<file path="config.mk">
export PLATFORM = ihp-sg13g2
export DESIGN_NAME = roi_pixel_streamer
export DESIGN_NICKNAME = d
export VERILOG_FILES = /design/src/rtl/roi_pixel_streamer.sv
export SDC_FILE = /design/constraint.sdc
export NUM_CORES = 1
export LEC_CHECK = 0
export ABC_AREA = 1
export BUFFER_PORTS_ARGS = -buffer_cell sg13g2_buf_4
export CAP_MARGIN = 30
export CORE_MARGIN = 35
export CORE_UTILIZATION = 45
export DETAILED_ROUTE_END_ITERATION = 7
export GPL_ROUTABILITY_DRIVEN = 0
export PLACE_DENSITY = 0.66
export SYNTH_ARGS = -nofsm -noshare
export SYNTH_HDL_FRONTEND = slang
export SYNTH_SLANG_ARGS = --single-unit
</file>
<file path="constraint.sdc">
create_clock -name clk_i -period 2.6 [get_ports clk_i]
set_input_delay 0.13 -clock clk_i [delete_from_list [all_inputs] [get_ports clk_i]]
set_output_delay 0.13 -clock clk_i [all_outputs]
set_load 0.05 [all_outputs]
</file>
<file path="src/rtl/roi_pixel_streamer.sv">
// ============================================================================
// roi_pixel_streamer
// ----------------------------------------------------------------------------
// Purpose:
//   Feeds the hessian convolution with a ROI_SIZE x ROI_SIZE window taken
//   from the frame buffer at (roi_x, roi_y). Pixels go out in raster order,
//   NUM_PER_CYCLE pixels per beat. Any part of the window that falls outside
//   the frame is sent as zero pixels. The frame buffer is a BRAM with a
//   one-cycle read latency. A two-entry FIFO absorbs consumer back-pressure
//   and still sustains one beat per cycle while ready_in stays high.
//
// Ports:
//   clk_i          clock
//   rst_n_i        asynchronous active-low reset. It is synchronised
//                  internally, so the block leaves reset two clocks after
//                  release.
//   clk_en_i       global enable; when low every functional register holds
//   start_i        one-cycle request, sampled only while idle
//   roi_x_i        signed ROI left column; low log2(NPC) bits are ignored
//   roi_y_i        signed ROI top row; may be negative or past the frame
//   mem_rd_en_o    BRAM read strobe; asserted only for in-frame words
//   mem_addr_o     BRAM word address = row*(FRAME_W/NPC) + col/NPC
//   mem_rdata_i    BRAM word; pixel n at [n*IN_WIDTH +: IN_WIDTH]
//   dout_o         beat pixels; dout_o[n] = pixel at column roi_x+col+n
//   dout_valid_o   a beat is available on dout_o
//   ready_in_i     consumer ready; the beat moves on valid & ready & clk_en
//   busy_o         high while a ROI is being fetched or drained
//   done_o         one-cycle pulse after the final beat has moved
// ============================================================================
module roi_pixel_streamer #(
    parameter int FRAME_W       = 640,
    parameter int FRAME_H       = 480,
    parameter int ROI_SIZE      = 470,
    parameter int IN_WIDTH      = 12,
    parameter int NUM_PER_CYCLE = 2,
    parameter int ADDR_W        = $clog2(FRAME_W * FRAME_H / NUM_PER_CYCLE),
    parameter int CW            = $clog2(FRAME_W) + 2,
    parameter int RW            = $clog2(FRAME_H) + 2
) (
    input  logic                                     clk_i,
    input  logic                                     rst_n_i,
    input  logic                                     clk_en_i,
    input  logic                                     start_i,
    input  logic signed [CW-1:0]                     roi_x_i,
    input  logic signed [RW-1:0]                     roi_y_i,
    output logic                                     mem_rd_en_o,
    output logic        [ADDR_W-1:0]                 mem_addr_o,
    input  logic        [NUM_PER_CYCLE*IN_WIDTH-1:0] mem_rdata_i,
    output logic        [NUM_PER_CYCLE-1:0][IN_WIDTH-1:0] dout_o,
    output logic                                     dout_valid_o,
    input  logic                                     ready_in_i,
    output logic                                     busy_o,
    output logic                                     done_o
);

    localparam int NPC_SHIFT     = $clog2(NUM_PER_CYCLE);
    localparam int CNT_W         = $clog2(ROI_SIZE + 1);
    localparam int WORDS_PER_ROW = FRAME_W / NUM_PER_CYCLE;
    localparam int BEAT_W        = NUM_PER_CYCLE * IN_WIDTH;
    // Absolute coordinates need room for the signed origin plus the largest
    // in-window offset without wrapping.
    localparam int XW            = ((CW > CNT_W) ? CW : CNT_W) + 2;
    localparam int YW            = ((RW > CNT_W) ? RW : CNT_W) + 2;

    localparam logic signed [XW-1:0] X_LIMIT = XW'(FRAME_W);
    localparam logic signed [YW-1:0] Y_LIMIT = YW'(FRAME_H);
    localparam logic [CNT_W-1:0] COL_LAST  = CNT_W'(ROI_SIZE - NUM_PER_CYCLE);
    localparam logic [CNT_W-1:0] ROW_LAST  = CNT_W'(ROI_SIZE - 1);
    localparam logic [CNT_W-1:0] COL_STEP  = CNT_W'(NUM_PER_CYCLE);

    localparam logic [1:0] ST_IDLE  = 2'd0;
    localparam logic [1:0] ST_RUN   = 2'd1;
    localparam logic [1:0] ST_DRAIN = 2'd2;

    // ------------------------------------------------------------------------
    // Internal reset. Assertion takes effect at once. Release is lined up to
    // the clock so that every register leaves reset on the same edge.
    // ------------------------------------------------------------------------
    logic [1:0] rstSync_q;
    logic       rstInt_n;

    always_ff @(posedge clk_i or negedge rst_n_i) begin
        if (!rst_n_i) begin
            rstSync_q <= 2'b00;
        end else begin
            rstSync_q <= {rstSync_q[0], 1'b1};
        end
    end

    assign rstInt_n = rstSync_q[1];

    // ------------------------------------------------------------------------
    // State and datapath registers
    // ------------------------------------------------------------------------
    logic [1:0]              state_q, state_d;
    logic signed [CW-1:0]    roiX_q;
    logic signed [RW-1:0]    roiY_q;
    logic [CNT_W-1:0]        rowCnt_q, rowCnt_d;
    logic [CNT_W-1:0]        colCnt_q, colCnt_d;
    logic                    pendValid_q;
    logic                    pendZero_q;
    logic [BEAT_W-1:0]       fifoMem_q [2];
    logic                    wrPtr_q;
    logic                    rdPtr_q;
    logic [1:0]              fifoCount_q;
    logic                    done_q;

    logic signed [XW-1:0]    xAbs;
    logic signed [YW-1:0]    yAbs;
    logic                    inFrame;
    logic                    popBeat;
    logic                    pushBeat;
    logic [BEAT_W-1:0]       pushData;
    logic                    fetchRoom;
    logic                    fetchGo;
    logic                    lastFetch;
    logic                    startAccept;
    logic                    drainDone;
    logic [ADDR_W-1:0]       rowBase;
    logic [ADDR_W-1:0]       wordCol;

    // ------------------------------------------------------------------------
    // Fetch position and frame test. The beat at the current counters is
    // either fully inside or fully outside the frame, because both the ROI
    // origin and the frame width are multiples of NUM_PER_CYCLE.
    // ------------------------------------------------------------------------
    always_comb begin
        xAbs    = XW'(roiX_q) + $signed(XW'(colCnt_q));
        yAbs    = YW'(roiY_q) + $signed(YW'(rowCnt_q));
        inFrame = !xAbs[XW-1] && (xAbs < X_LIMIT) &&
                  !yAbs[YW-1] && (yAbs < Y_LIMIT);
        rowBase = ADDR_W'(yAbs) * ADDR_W'(WORDS_PER_ROW);
        wordCol = ADDR_W'(xAbs >>> NPC_SHIFT);
    end

    // ------------------------------------------------------------------------
    // Flow control. A fetch is issued only if its result is sure to find a
    // FIFO slot. The beat leaving this cycle is counted as free space, which
    // is what lets a two-entry FIFO keep up with one beat per cycle.
    // ------------------------------------------------------------------------
    always_comb begin
        popBeat     = dout_valid_o && ready_in_i && clk_en_i;
        pushBeat    = pendValid_q;
        pushData    = pendZero_q ? '0 : mem_rdata_i;
        fetchRoom   = ({1'b0, fifoCount_q} + {2'b00, pendValid_q}) <=
                      (3'd1 + {2'b00, popBeat});
        fetchGo     = (state_q == ST_RUN) && clk_en_i && fetchRoom;
        lastFetch   = (rowCnt_q == ROW_LAST) && (colCnt_q == COL_LAST);
        // Do not accept a start while done is still showing. That way a
        // start that arrives in the same cycle as done belongs to the
        // finished ROI and is dropped.
        startAccept = (state_q == ST_IDLE) && start_i && !done_q;
        drainDone   = (state_q == ST_DRAIN) && !pendValid_q &&
                      (fifoCount_q == {1'b0, popBeat});
    end

    // ------------------------------------------------------------------------
    // Sequencer and raster counters. RUN walks the window one beat per
    // issued fetch. DRAIN waits for the last beat to leave before going
    // back to idle.
    // ------------------------------------------------------------------------
    always_comb begin
        state_d  = state_q;
        rowCnt_d = rowCnt_q;
        colCnt_d = colCnt_q;
        case (state_q)
            ST_IDLE: begin
                if (startAccept) begin
                    state_d  = ST_RUN;
                    rowCnt_d = '0;
                    colCnt_d = '0;
                end
            end
            ST_RUN: begin
                if (fetchGo) begin
                    if (colCnt_q == COL_LAST) begin
                        colCnt_d = '0;
                        rowCnt_d = rowCnt_q + CNT_W'(1);
                    end else begin
                        colCnt_d = colCnt_q + COL_STEP;
                    end
                    if (lastFetch) begin
                        state_d = ST_DRAIN;
                    end
                end
            end
            ST_DRAIN: begin
                if (drainDone) begin
                    state_d = ST_IDLE;
                end
            end
            default: state_d = ST_IDLE;
        endcase
    end

    // ------------------------------------------------------------------------
    // Register update. Everything freezes when clk_en is low, including the
    // one-deep in-flight stage that tracks the BRAM read latency.
    // ------------------------------------------------------------------------
    always_ff @(posedge clk_i or negedge rstInt_n) begin
        if (!rstInt_n) begin
            state_q     <= ST_IDLE;
            roiX_q      <= '0;
            roiY_q      <= '0;
            rowCnt_q    <= '0;
            colCnt_q    <= '0;
            pendValid_q <= 1'b0;
            pendZero_q  <= 1'b0;
            done_q      <= 1'b0;
        end else if (clk_en_i) begin
            state_q     <= state_d;
            rowCnt_q    <= rowCnt_d;
            colCnt_q    <= colCnt_d;
            // Every fetch goes through the in-flight stage, including a
            // zero beat for an out-of-frame position. Padding therefore
            // takes the same slot order as real reads.
            pendValid_q <= fetchGo;
            pendZero_q  <= !inFrame;
            done_q      <= drainDone;
            if (startAccept) begin
                roiX_q <= roi_x_i & ~CW'(NUM_PER_CYCLE - 1);
                roiY_q <= roi_y_i;
            end
        end
    end

    // ------------------------------------------------------------------------
    // Two-entry output FIFO. The head entry drives dout_o directly, so a
    // stalled beat stays unchanged on the outputs.
    // ------------------------------------------------------------------------
    always_ff @(posedge clk_i or negedge rstInt_n) begin
        if (!rstInt_n) begin
            fifoMem_q[0] <= '0;
            fifoMem_q[1] <= '0;
            wrPtr_q      <= 1'b0;
            rdPtr_q      <= 1'b0;
            fifoCount_q  <= 2'd0;
        end else if (clk_en_i) begin
            if (pushBeat) begin
                fifoMem_q[wrPtr_q] <= pushData;
                wrPtr_q            <= ~wrPtr_q;
            end
            if (popBeat) begin
                rdPtr_q <= ~rdPtr_q;
            end
            fifoCount_q <= fifoCount_q + 2'(pushBeat) - 2'(popBeat);
        end
    end

    // ------------------------------------------------------------------------
    // Outputs. The address is forced to zero unless a real read is issued.
    // ------------------------------------------------------------------------
    always_comb begin
        mem_rd_en_o  = fetchGo && inFrame;
        mem_addr_o   = mem_rd_en_o ? (rowBase + wordCol) : '0;
        dout_o       = fifoMem_q[rdPtr_q];
        dout_valid_o = (fifoCount_q != 2'd0);
        busy_o       = (state_q != ST_IDLE);
        done_o       = done_q;
    end

endmodule

</file>
==> results of run 1 <==
[cells in the final DEF (no fill, tap or decap), drive strengths merged]
| cell | count |
|---|---|
| and2 | 5 |
| nor2 | 75 |
| dfrbpq | 98 |
| nor2b | 11 |
| nand4 | 5 |
| inv | 137 |
| nand3 | 90 |
| a21oi | 32 |
| a221oi | 1 |
| a22oi | 2 |
| and3 | 3 |
| dlygate4sd3 | 37 |
| nor3 | 19 |
| nand2b | 15 |
| nor4 | 2 |
| nand3b | 3 |
| o21ai | 93 |
| buf | 365 |
| mux2 | 16 |
| xor2 | 10 |
| tiehi | 1 |
| nand2 | 157 |
| xnor2 | 25 |
[worst register-to-register path: stages (launching register included)]
cell and delay [ns]:
dfrbpq_1 0.20, inv_1 0.05, nand2_1 0.08, nand2b_1 0.07
nor2_1 0.05, a21oi_1 0.09, nor2_1 0.08, nor2_1 0.07
nand3_1 0.19, a22oi_1 0.15, nand2_1 0.12, inv_1 0.10
nand2_1 0.25, buf_1 0.23, mux2_1 0.18
[where the power goes]
part / switching [mW] / internal (mW)
Sequential: 0.0946 / 2.36
Combinational: 0.728 / 0.489
Clock: 0.464 / 0.937
[final timing paths]
check                           startpoint       endpoint  slack [ns]  cells past startpoint
setup / recovery               colCnt_q[2]  mem_addr_o[4]       -0.31                     31
hold / removal             mem_rdata_i[22]  fifoMem_q[46]        0.01                      3
setup reg to reg            fifoCount_q[1]     roiX_q[11]        0.58                     14
hold reg to reg               rstSync_q[0]   rstSync_q[1]        0.19                      0
max in group asynchronous     rstSync_q[1]      roiX_q[8]        1.48                      3
min in group asynchronous          rst_n_i   rstSync_q[0]        0.37                      2
[logic make-up (layout without fill, tap and decap cells)]
family / after synthesis / count (layout) / synth area share, %
mux: 16 / 16 / 2.64
buf+inv: 155 / 539 / 8.89
compound gates: 128 / 128 / 10.7
simple gates: 385 / 385 / 29.5
xor+xnor: 35 / 35 / 4.61
other cells: 1 / 1 / 0.0659
flops: 98 / 98 / 43.6
[area by class of cell]
type	instances	area share [%]
flip-flops and latches	98	30.0
inverters	123	4.29
clock inverters	14	0.476
tie cells	1	0.0453
repair buffers	385	26.8
clock buffers	17	4.68
multi-input cells	564	33.7
[what timing repair did]
action / in CTS / in global routing
hold endpoints to repair: 45 / 8
setup buffers: 187 / 50
hold buffers: 29 / 8
endpoints found under the setup margin: 19 / 19
gates resized for setup: 61 / 39
pin swaps: 32 / 38
[flip-flops by register name (all words and copies together) (netlist names)]
register,cells
fifoMem_q,48
roiX_q,11
roiY_q,11
rowCnt_q,9
colCnt_q,8
fifoCount_q,2
rstSync_q,2
state_q,2
done_o,1
pendValid_q,1
pendZero_q,1
rdPtr_q,1
wrPtr_q,1
[routing by layer]
metal	track usage [%]	routed length, um	up-vias
Metal4	0.426	1560	0
Metal1	-	-	3459
Metal5	0	0	-
Metal3	9.70	10400	226
Metal2	17.9	15100	2908
[per-stage QoR]
step | instance area (sq um) | hold WS [ns] | util (%) | std cells
6_report | 16000 | 0.0139 | 67.9 | 1202
5_1_grt | 16000 | 0.00463 | 67.9 | 1202
4_1_cts | 15600 | 0.000816 | 66.1 | 1184
3_5_place_dp | 12600 | 0.184 | 53.6 | 949
3_3_place_gp | 12600 | 0.185 | 53.6 | 949
2_1_floorplan | 11000 | 0.184 | - | 818
==> flow_summary.yaml, run 1 <==
place:
  port_buffers: 96
  dp_hpwl_um: 17700
  post-place-ws_ns: 0.00887
grt:
  grt_pass1_wl_um: 41100
  grt_max_degree: 17
  grt_pass1_vias: 6501
  grtUsageTotal_pct: 6.79
  grt_remaining_overflow: 0
  antenna_found_initial: 0
routing:
  viasPerCell: 5.49
  drc_errors: 0
  wl_per_cell_um: 22.5
  drt_first_pass_iters: 4
  wl_um: 27100
  drtIter0Drc: 303
  vias: 6593
  ant_nets: 0
critical_path:
  startpoint_type: "register"
  path_class: "reg2out"
  end_kind: "output pin"
  slowest_delay_ns: 0.19
  slowest_stage: "dfrbpq_2"
  arrival_ns: 2.78
  crit_top_cell: "buf_1"
  cpLargestDelayFamily: "buffers and inverters"
  critPathBufInv: 23
  crit_required_ns: 2.47
  cp_max_fo: 3
layout:
  register_area_sq_um: 4810
  diodes: 0
  nNetsFinal: 1242
  area_growth_pct: 45.4
  multi_input_area_sq_um: 5400
  drive_above_1_share_pct: 19.1
  fill_cells: 1147
clock_tree:
  cts_buffers: 17
  cts_tree: "done"
  clock_sinks: 98
  cts_max_level: 4
  cts.clk_slew.worst_paths_ns: 0.03
  clockRootBuffer: "buf_8"
  clockBufferDepth: 2
  clk_latency_ns: 0.30
die:
  fp.dieW_um: 226
  initial_utilization_pct: 46.7
  taps: 0
  rows: 40
  ioPinCount: 98
  die_height_um: 226
  design.core.area_sq_um: 23600
  die_area_sq_um: 51300
timing:
  clock.fmax_mhz: 343
  worst_pin_slew_ns: 0.369
  rsz0062_at_grt: "true"
  slew_viol_final: 0
  period_share_pct: 112
  slew_headroom_pct: 85.3
  finalHoldViolations: 0
  period_needed_ns: 2.91
  setup_tns_ns: -3.82
  worst_clock_skew_ns: 0.00355
  timing.final.ws_setup_ns: -0.312
  drv_fanout: 1
  setup_viol: 19
yosys:
  yosys.area.top_type: "dfrbpq_1"
  yosys_warnings: 1
  synth_top_area_share_pct: 43.6
  synth_commonest_cells: "nand2_1 (127), inv_1 (121), dfrbpq_1 (98)"
  syn-num-nets: 870
  synth_area_leaders: "dfrbpq_1 (44%), nand2_1 (8.4%), o21ai_1 (7.7%)"
  yosys_register_bits: 98
  synthFlopType: "dfrbpq_1"
  synth.most_common_cell: "nand2_1"
  synthDistinctLibCells: 33
  syn_inst: 818
  syn_area_sq_um: 11000
  postSynthAreaPerCell_sq_um: 13.5
  ys_seq_area_share_pct: 43.6
job:
  max_cap_violations: 0
power_and_ir_drop:
  finalPower_mw: 5.07
  p_leak_nw: 606
  cellPowerDensity_nw_per_um2: 317
  ir_drop_uv: 8580
status:
  violations: "max-fanout violations, negative setup slack"
  status: "complete, but fails checks"
worst_hold_path:
  hp-class: "in2reg"
(Power assumes the default switching activity.)
==> run 2, diff against run 1 <==
CORE_MARGIN = default   (was 35)
SKIP_CTS_REPAIR_TIMING = 1   (was default)
==> run 2 against run 1 <==
Compared with the run above: the flow still finishes with violations (max-fanout violations, negative setup slack); clock power is essentially flat; final cell count is 12% lower; sequential share of layout area up 2.5 points; utilization shrank 6.6 points; critical path type unchanged; critical endpoint is now mem_addr_o[11]; largest power group unchanged; highest routed layer unchanged.
==> flow_summary.yaml, run 2 (synthesis gave the netlist of run 1 again) <==
grt:
  grt_max_degree: 17
  grt_pass1_vias: 5606
  grt_remaining_overflow: 0
  grtUsageTotal_pct: 7.46
  grt_pass1_wl_um: 32500
  antenna_found_initial: 0
clock_tree:
  cts_buffers: 17
  cts_tree: "done"
  clockBufferDepth: 2
  clk_latency_ns: 0.30
  cts_max_level: 4
  cts.clk_slew.worst_paths_ns: 0.03
  clock_sinks: 98
  clockRootBuffer: "buf_8"
routing:
  wl_um: 20800
  wl_per_cell_um: 19.6
  vias: 5647
  drtIter0Drc: 234
  viasPerCell: 5.34
  route.metal3.wl_um: 8550
  ant_nets: 0
  drt_first_pass_iters: 4
  wl_metal2_um: 12100
  metal4_wirelength_um: 185
  drc_errors: 0
critical_path:
  arrival_ns: 2.59
  slowest_stage: "dfrbpq_1"
  startpoint: "roiX_q[3]"
  cp_max_fo: 7
  cp-endpoint: "mem_addr_o[11]"
  slowest_delay_ns: 0.21
  end_kind: "output pin"
  crit_top_cell: "nand2_2"
  rrSetupSlack_ns: 0.66
  path_class: "reg2out"
  r2r_end: "pendZero_q"
  r2r-start: "roiX_q[3]"
  startpoint_type: "register"
  rr_worst_depth: 18
  path_cells: "xor2_1 > nand2_1 > nand2_2 > nand2_2 > nand2_2 > nand3_1 > nand2_2 > nand3_1 > nand2_1 > nand2_2 > o21ai_1 > nand2b_2 > nor3_2 > o21ai_1 > nor3_2 > buf_2 > nor2b_2 > buf_8 > buf_1 > o21ai_1 > a21oi_2 > buf_8"
  crit_required_ns: 2.47
power_and_ir_drop:
  finalPower_mw: 4.91
  p_leak_nw: 693
  ir_drop_uv: 13200
  cellPowerDensity_nw_per_um2: 331
layout:
  top_regs: "fifoMem_q (48), roiX_q (11), roiY_q (11)"
  drive_above_1_share_pct: 21.0
  layout_commonest_cell: "inv_1"
  area_growth_pct: 34.5
  final_cell_mix: "inv_1 (131), nand2_1 (109), buf_1 (99), o21ai_1 (93)"
  largest_reg_flops: 48
  nNetsFinal: 1098
  top_register: "fifoMem_q"
  diodes: 0
  instances_no_fill: 1058
timing:
  hold-worst-slack_ns: 0.00483
  finalHoldViolations: 0
  period_needed_ns: 2.72
  worst_clock_skew_ns: 0.00420
  clock.fmax_mhz: 367
  timing.final.ws_setup_ns: -0.124
  drv_fanout: 1
  slew_viol_final: 0
  slew_headroom_pct: 83.9
  worst_pin_slew_ns: 0.403
  setup_viol: 16
  rsz0062_at_grt: "true"
  period_share_pct: 105
die:
  die_height_um: 191
  design.core.area_sq_um: 24200
  rows: 41
  fp.dieW_um: 191
  die_area_sq_um: 36700
  ioPinCount: 98
  taps: 0
  initial_utilization_pct: 45.6
job:
  max_cap_violations: 0
worst_hold_path:
  hp-class: "in2reg"
  hold_path.startpoint: "mem_rdata_i[14]"
place:
  post-place-ws_ns: 0.0275
  dp_hpwl_um: 15800
  placed_cells: 948
  port_buffers: 96
status:
  violations: "max-fanout violations, negative setup slack"
  status: "complete, but fails checks"
run 2: cell types whose count changed in the layout (fill, tap and decap cells not counted), sizes merged:
| cell | change |
|---|---|
| buf | -139 |
| dlygate4sd3 | -5 |
run 2: power by group:
part           total [mW]  internal, mW  switching [mW]
clock                1.39         0.937           0.456
combinational        1.07         0.414           0.652
sequential           2.45          2.36          0.0884
run 2: worst max-delay path, delay by kind of cell (launching register included):
| family | cells | cell delay [ns] |
|---|---|---|
| buffers and inverters | 4 | 0.41 |
| AO/OA/AOI/OAI | 4 | 0.40 |
| flip-flops | 1 | 0.21 |
| AND/OR/NAND/NOR | 13 | 1.12 |
| XOR/XNOR | 1 | 0.16 |
run 2: layout make-up:
| type | instances | area, sq um |
|---|---|---|
| sequential | 98 | 4820 |
| clock inverter | 14 | 76.2 |
| clock buffer | 17 | 749 |
| timing repair buffer | 241 | 3060 |
| multi-input combinational | 564 | 5400 |
| tie | 1 | 7.26 |
| inverter | 123 | 708 |
| fill | 1300 | 9360 |
run 2: per-stage QoR:
step	cell area, sq um	setup TNS, ns	util (%)
after global placement	12600	0	52.2
after CTS	13400	-4.04	55.6
after detailed placement	12600	0	52.2
after global routing	14800	-5.28	61.3
final	14800	-0.947	61.3
after floorplan	11000	0	-
run 2: metal layers:
metal / global-route usage [%] / up-vias / part of all wire [%]
Metal1: - / 3172 / -
Metal2: 18.6 / 2422 / 58
Metal3: 11.9 / 53 / 41
Metal4: 0 / 0 / 0.89
Metal5: 0 / - / 0
run 2: worst min-delay path by stage:
stage	endpoint	cells after the start	slack [ns]
floorplan	rstSync_q[1]	0	0.18
global placement	rstSync_q[1]	0	0.18
detailed placement	rstSync_q[1]	0	0.19
CTS	fifoMem_q[31]	3	-0.02
global route	fifoMem_q[38]	3	-0.003
finish	fifoMem_q[38]	3	0.005
==> run 3, diff against run 2 <==
CELL_PAD_IN_SITES_DETAIL_PLACEMENT = 1   (was default)
CELL_PAD_IN_SITES_GLOBAL_PLACEMENT = 1   (was default)
CORE_MARGIN = 20   (was default)
PLACE_DENSITY = default   (was 0.66)
PLACE_DENSITY_LB_ADDON = 0.1   (was default)
==> run 3 against run 2 <==
Compared with the run above: the flow still finishes with violations (max-fanout violations, negative setup slack); sequential cell count unchanged; global-route usage increased by 0.72 points; hold slack improved by 0.0029 ns; routed wire length grew 25%; non-clock buffer count increased by 5; critical path depth increased by 12; critical path type unchanged; sequential power about the same; critical endpoint is now mem_addr_o[1]; final cell count grew 0.47%; highest routed layer unchanged.
==> flow_summary.yaml, run 3 (synthesis gave the netlist of run 1 again) <==
clock_tree:
  cts.clk_slew.worst_paths_ns: 0.03
  clockBufferDepth: 2
  clockRootBuffer: "buf_8"
  cts_buffers: 17
  clk_latency_ns: 0.30
  cts_tree: "done"
  cts_max_level: 4
  clock_sinks: 98
timing:
  slew_headroom_pct: 84.9
  worst_clock_skew_ns: 0.00851
  period_needed_ns: 3.17
  rsz0062_at_grt: "true"
  finalHoldViolations: 0
  clock.fmax_mhz: 316
  drv_fanout: 1
  hold-worst-slack_ns: 0.00773
  timing.final.ws_setup_ns: -0.566
  slew_viol_final: 0
  period_share_pct: 122
  worst_pin_slew_ns: 0.379
  setup_viol: 19
die:
  ioPinCount: 98
  taps: 0
  design.core.area_sq_um: 23600
  die_area_sq_um: 38600
  fp.dieW_um: 196
  rows: 40
  initial_utilization_pct: 46.7
  die_height_um: 196
critical_path:
  slowest_stage: "dfrbpq_2"
  startpoint: "roiX_q[1]"
  arrival_ns: 3.04
  slowest_delay_ns: 0.19
  crit_required_ns: 2.47
  path_class: "reg2out"
  r2r-start: "colCnt_q[2]"
  end_kind: "output pin"
  crit_top_cell: "buf_1"
  startpoint_type: "register"
  cp_max_fo: 3
  rrSetupSlack_ns: 0.49
layout:
  finish.utilization_pct: 62.4
  final_cell_mix: "inv_1 (133), buf_1 (118), nand2_1 (117), o21ai_1 (93), dfrbpq_1 (93)"
  area_growth_pct: 33.6
  layout_commonest_cell: "inv_1"
  top_register: "fifoMem_q"
  largest_reg_flops: 48
  instances_no_fill: 1063
  nNetsFinal: 1103
  diodes: 0
  top_regs: "fifoMem_q (48), roiX_q (11), roiY_q (11)"
  final_cell_area_sq_um: 14700
  drive_above_1_share_pct: 18.8
routing:
  ant_nets: 0
  viasPerCell: 5.66
  drtIter0Drc: 280
  wl_metal2_um: 15500
  vias: 6021
  metal4_wirelength_um: 391
  wl_per_cell_um: 24.4
  drt_first_pass_iters: 6
  drc_errors: 0
  wl_um: 25900
  route.metal3.wl_um: 10000
worst_hold_path:
  hp-class: "in2reg"
  hold_path.startpoint: "mem_rdata_i[13]"
power_and_ir_drop:
  ir_drop_uv: 3880
  pwr-share-seq_pct: 49.6
  switching_share_pct: 25.6
  p_sw_mw: 1.27
  p_int_mw: 3.69
  p_leak_nw: 552
  p_clk_share_pct: 28.6
  cellPowerDensity_nw_per_um2: 337
  power_frac_comb_pct: 21.7
place:
  placed_cells: 958
  placed_cell_area_sq_um: 12700
  port_buffers: 96
  post-place-ws_ns: -0.125
  dp_hpwl_um: 19000
job:
  max_cap_violations: 0
status:
  violations: "max-fanout violations, negative setup slack"
  status: "complete, but fails checks"
grt:
  grt_remaining_overflow: 0
  grt_pass1_wl_um: 37800
  antenna_found_initial: 0
  grtUsageTotal_pct: 8.19
  grt_max_degree: 17
  grt_pass1_vias: 6111
[run 3: cell count changes in the layout (fill, tap and decap cells not counted), moves of 2 or more]
cell | before | now
a21oi_1 | 27 | 30
a21oi_2 | 5 | 2
buf_1 | 99 | 118
buf_2 | 7 | 4
dfrbpq_1 | 90 | 93
dfrbpq_2 | 8 | 5
dlygate4sd3_1 | 32 | 21
inv_1 | 131 | 133
inv_2 | 5 | 2
nand2_1 | 109 | 117
nand2_2 | 48 | 40
nor2_1 | 59 | 61
nor2_2 | 16 | 14
[run 3: through the flow]
stage / power (mW) / setup TNS (ns)
floorplan: 3.12 / 0
global placement: 3.46 / 0
detailed placement: 3.50 / -1.49
CTS: 4.94 / -8.22
global route: 5.17 / -10.87
finish: 4.96 / -5.40
[run 3: power by group through the flow]
stage / sequential (mW) / clock, mW / combinational [mW]
finish: 2.46 / 1.42 / 1.08
detailed placement: 2.48 / 0 / 1.03
CTS: 2.46 / 1.44 / 1.04
floorplan: 2.46 / 0 / 0.668
global route: 2.48 / 1.50 / 1.19
global placement: 2.46 / 0 / 0.993
[run 3: final timing paths]
kind | to | cells after the start
hold / removal | fifoMem_q[13] | 3
max in group asynchronous | roiY_q[3] | 3
setup / recovery | mem_addr_o[1] | 34
min in group asynchronous | rstSync_q[0] | 2
hold reg to reg | rstSync_q[1] | 0
setup reg to reg | pendZero_q | 18
[run 3: routing by layer]
layer	share of wire [%]	track usage (%)	vias to the layer above
Metal5	0	0	-
Metal4	1.5	0	0
Metal3	39	12.3	74
Metal2	60	21.5	2771
Metal1	-	-	3176
[run 3: worst max-delay path, delay by kind of cell, from the launching register on]
family                 cells  cell delay [ns]
XOR/XNOR                   1             0.10
buffers and inverters     31             2.30
flip-flops                 1             0.19
AND/OR/NAND/NOR            2             0.12
[run 3: final cells by class]
| cell class | instances | area (sq um) |
|---|---|---|
| fill | 1634 | 8870 |
| sequential | 98 | 4810 |
| tie | 1 | 7.26 |
| clock buffer | 17 | 749 |
| multi-input combinational | 564 | 5340 |
| clock inverter | 14 | 76.2 |
| inverter | 123 | 708 |
| timing repair buffer | 246 | 3020 |
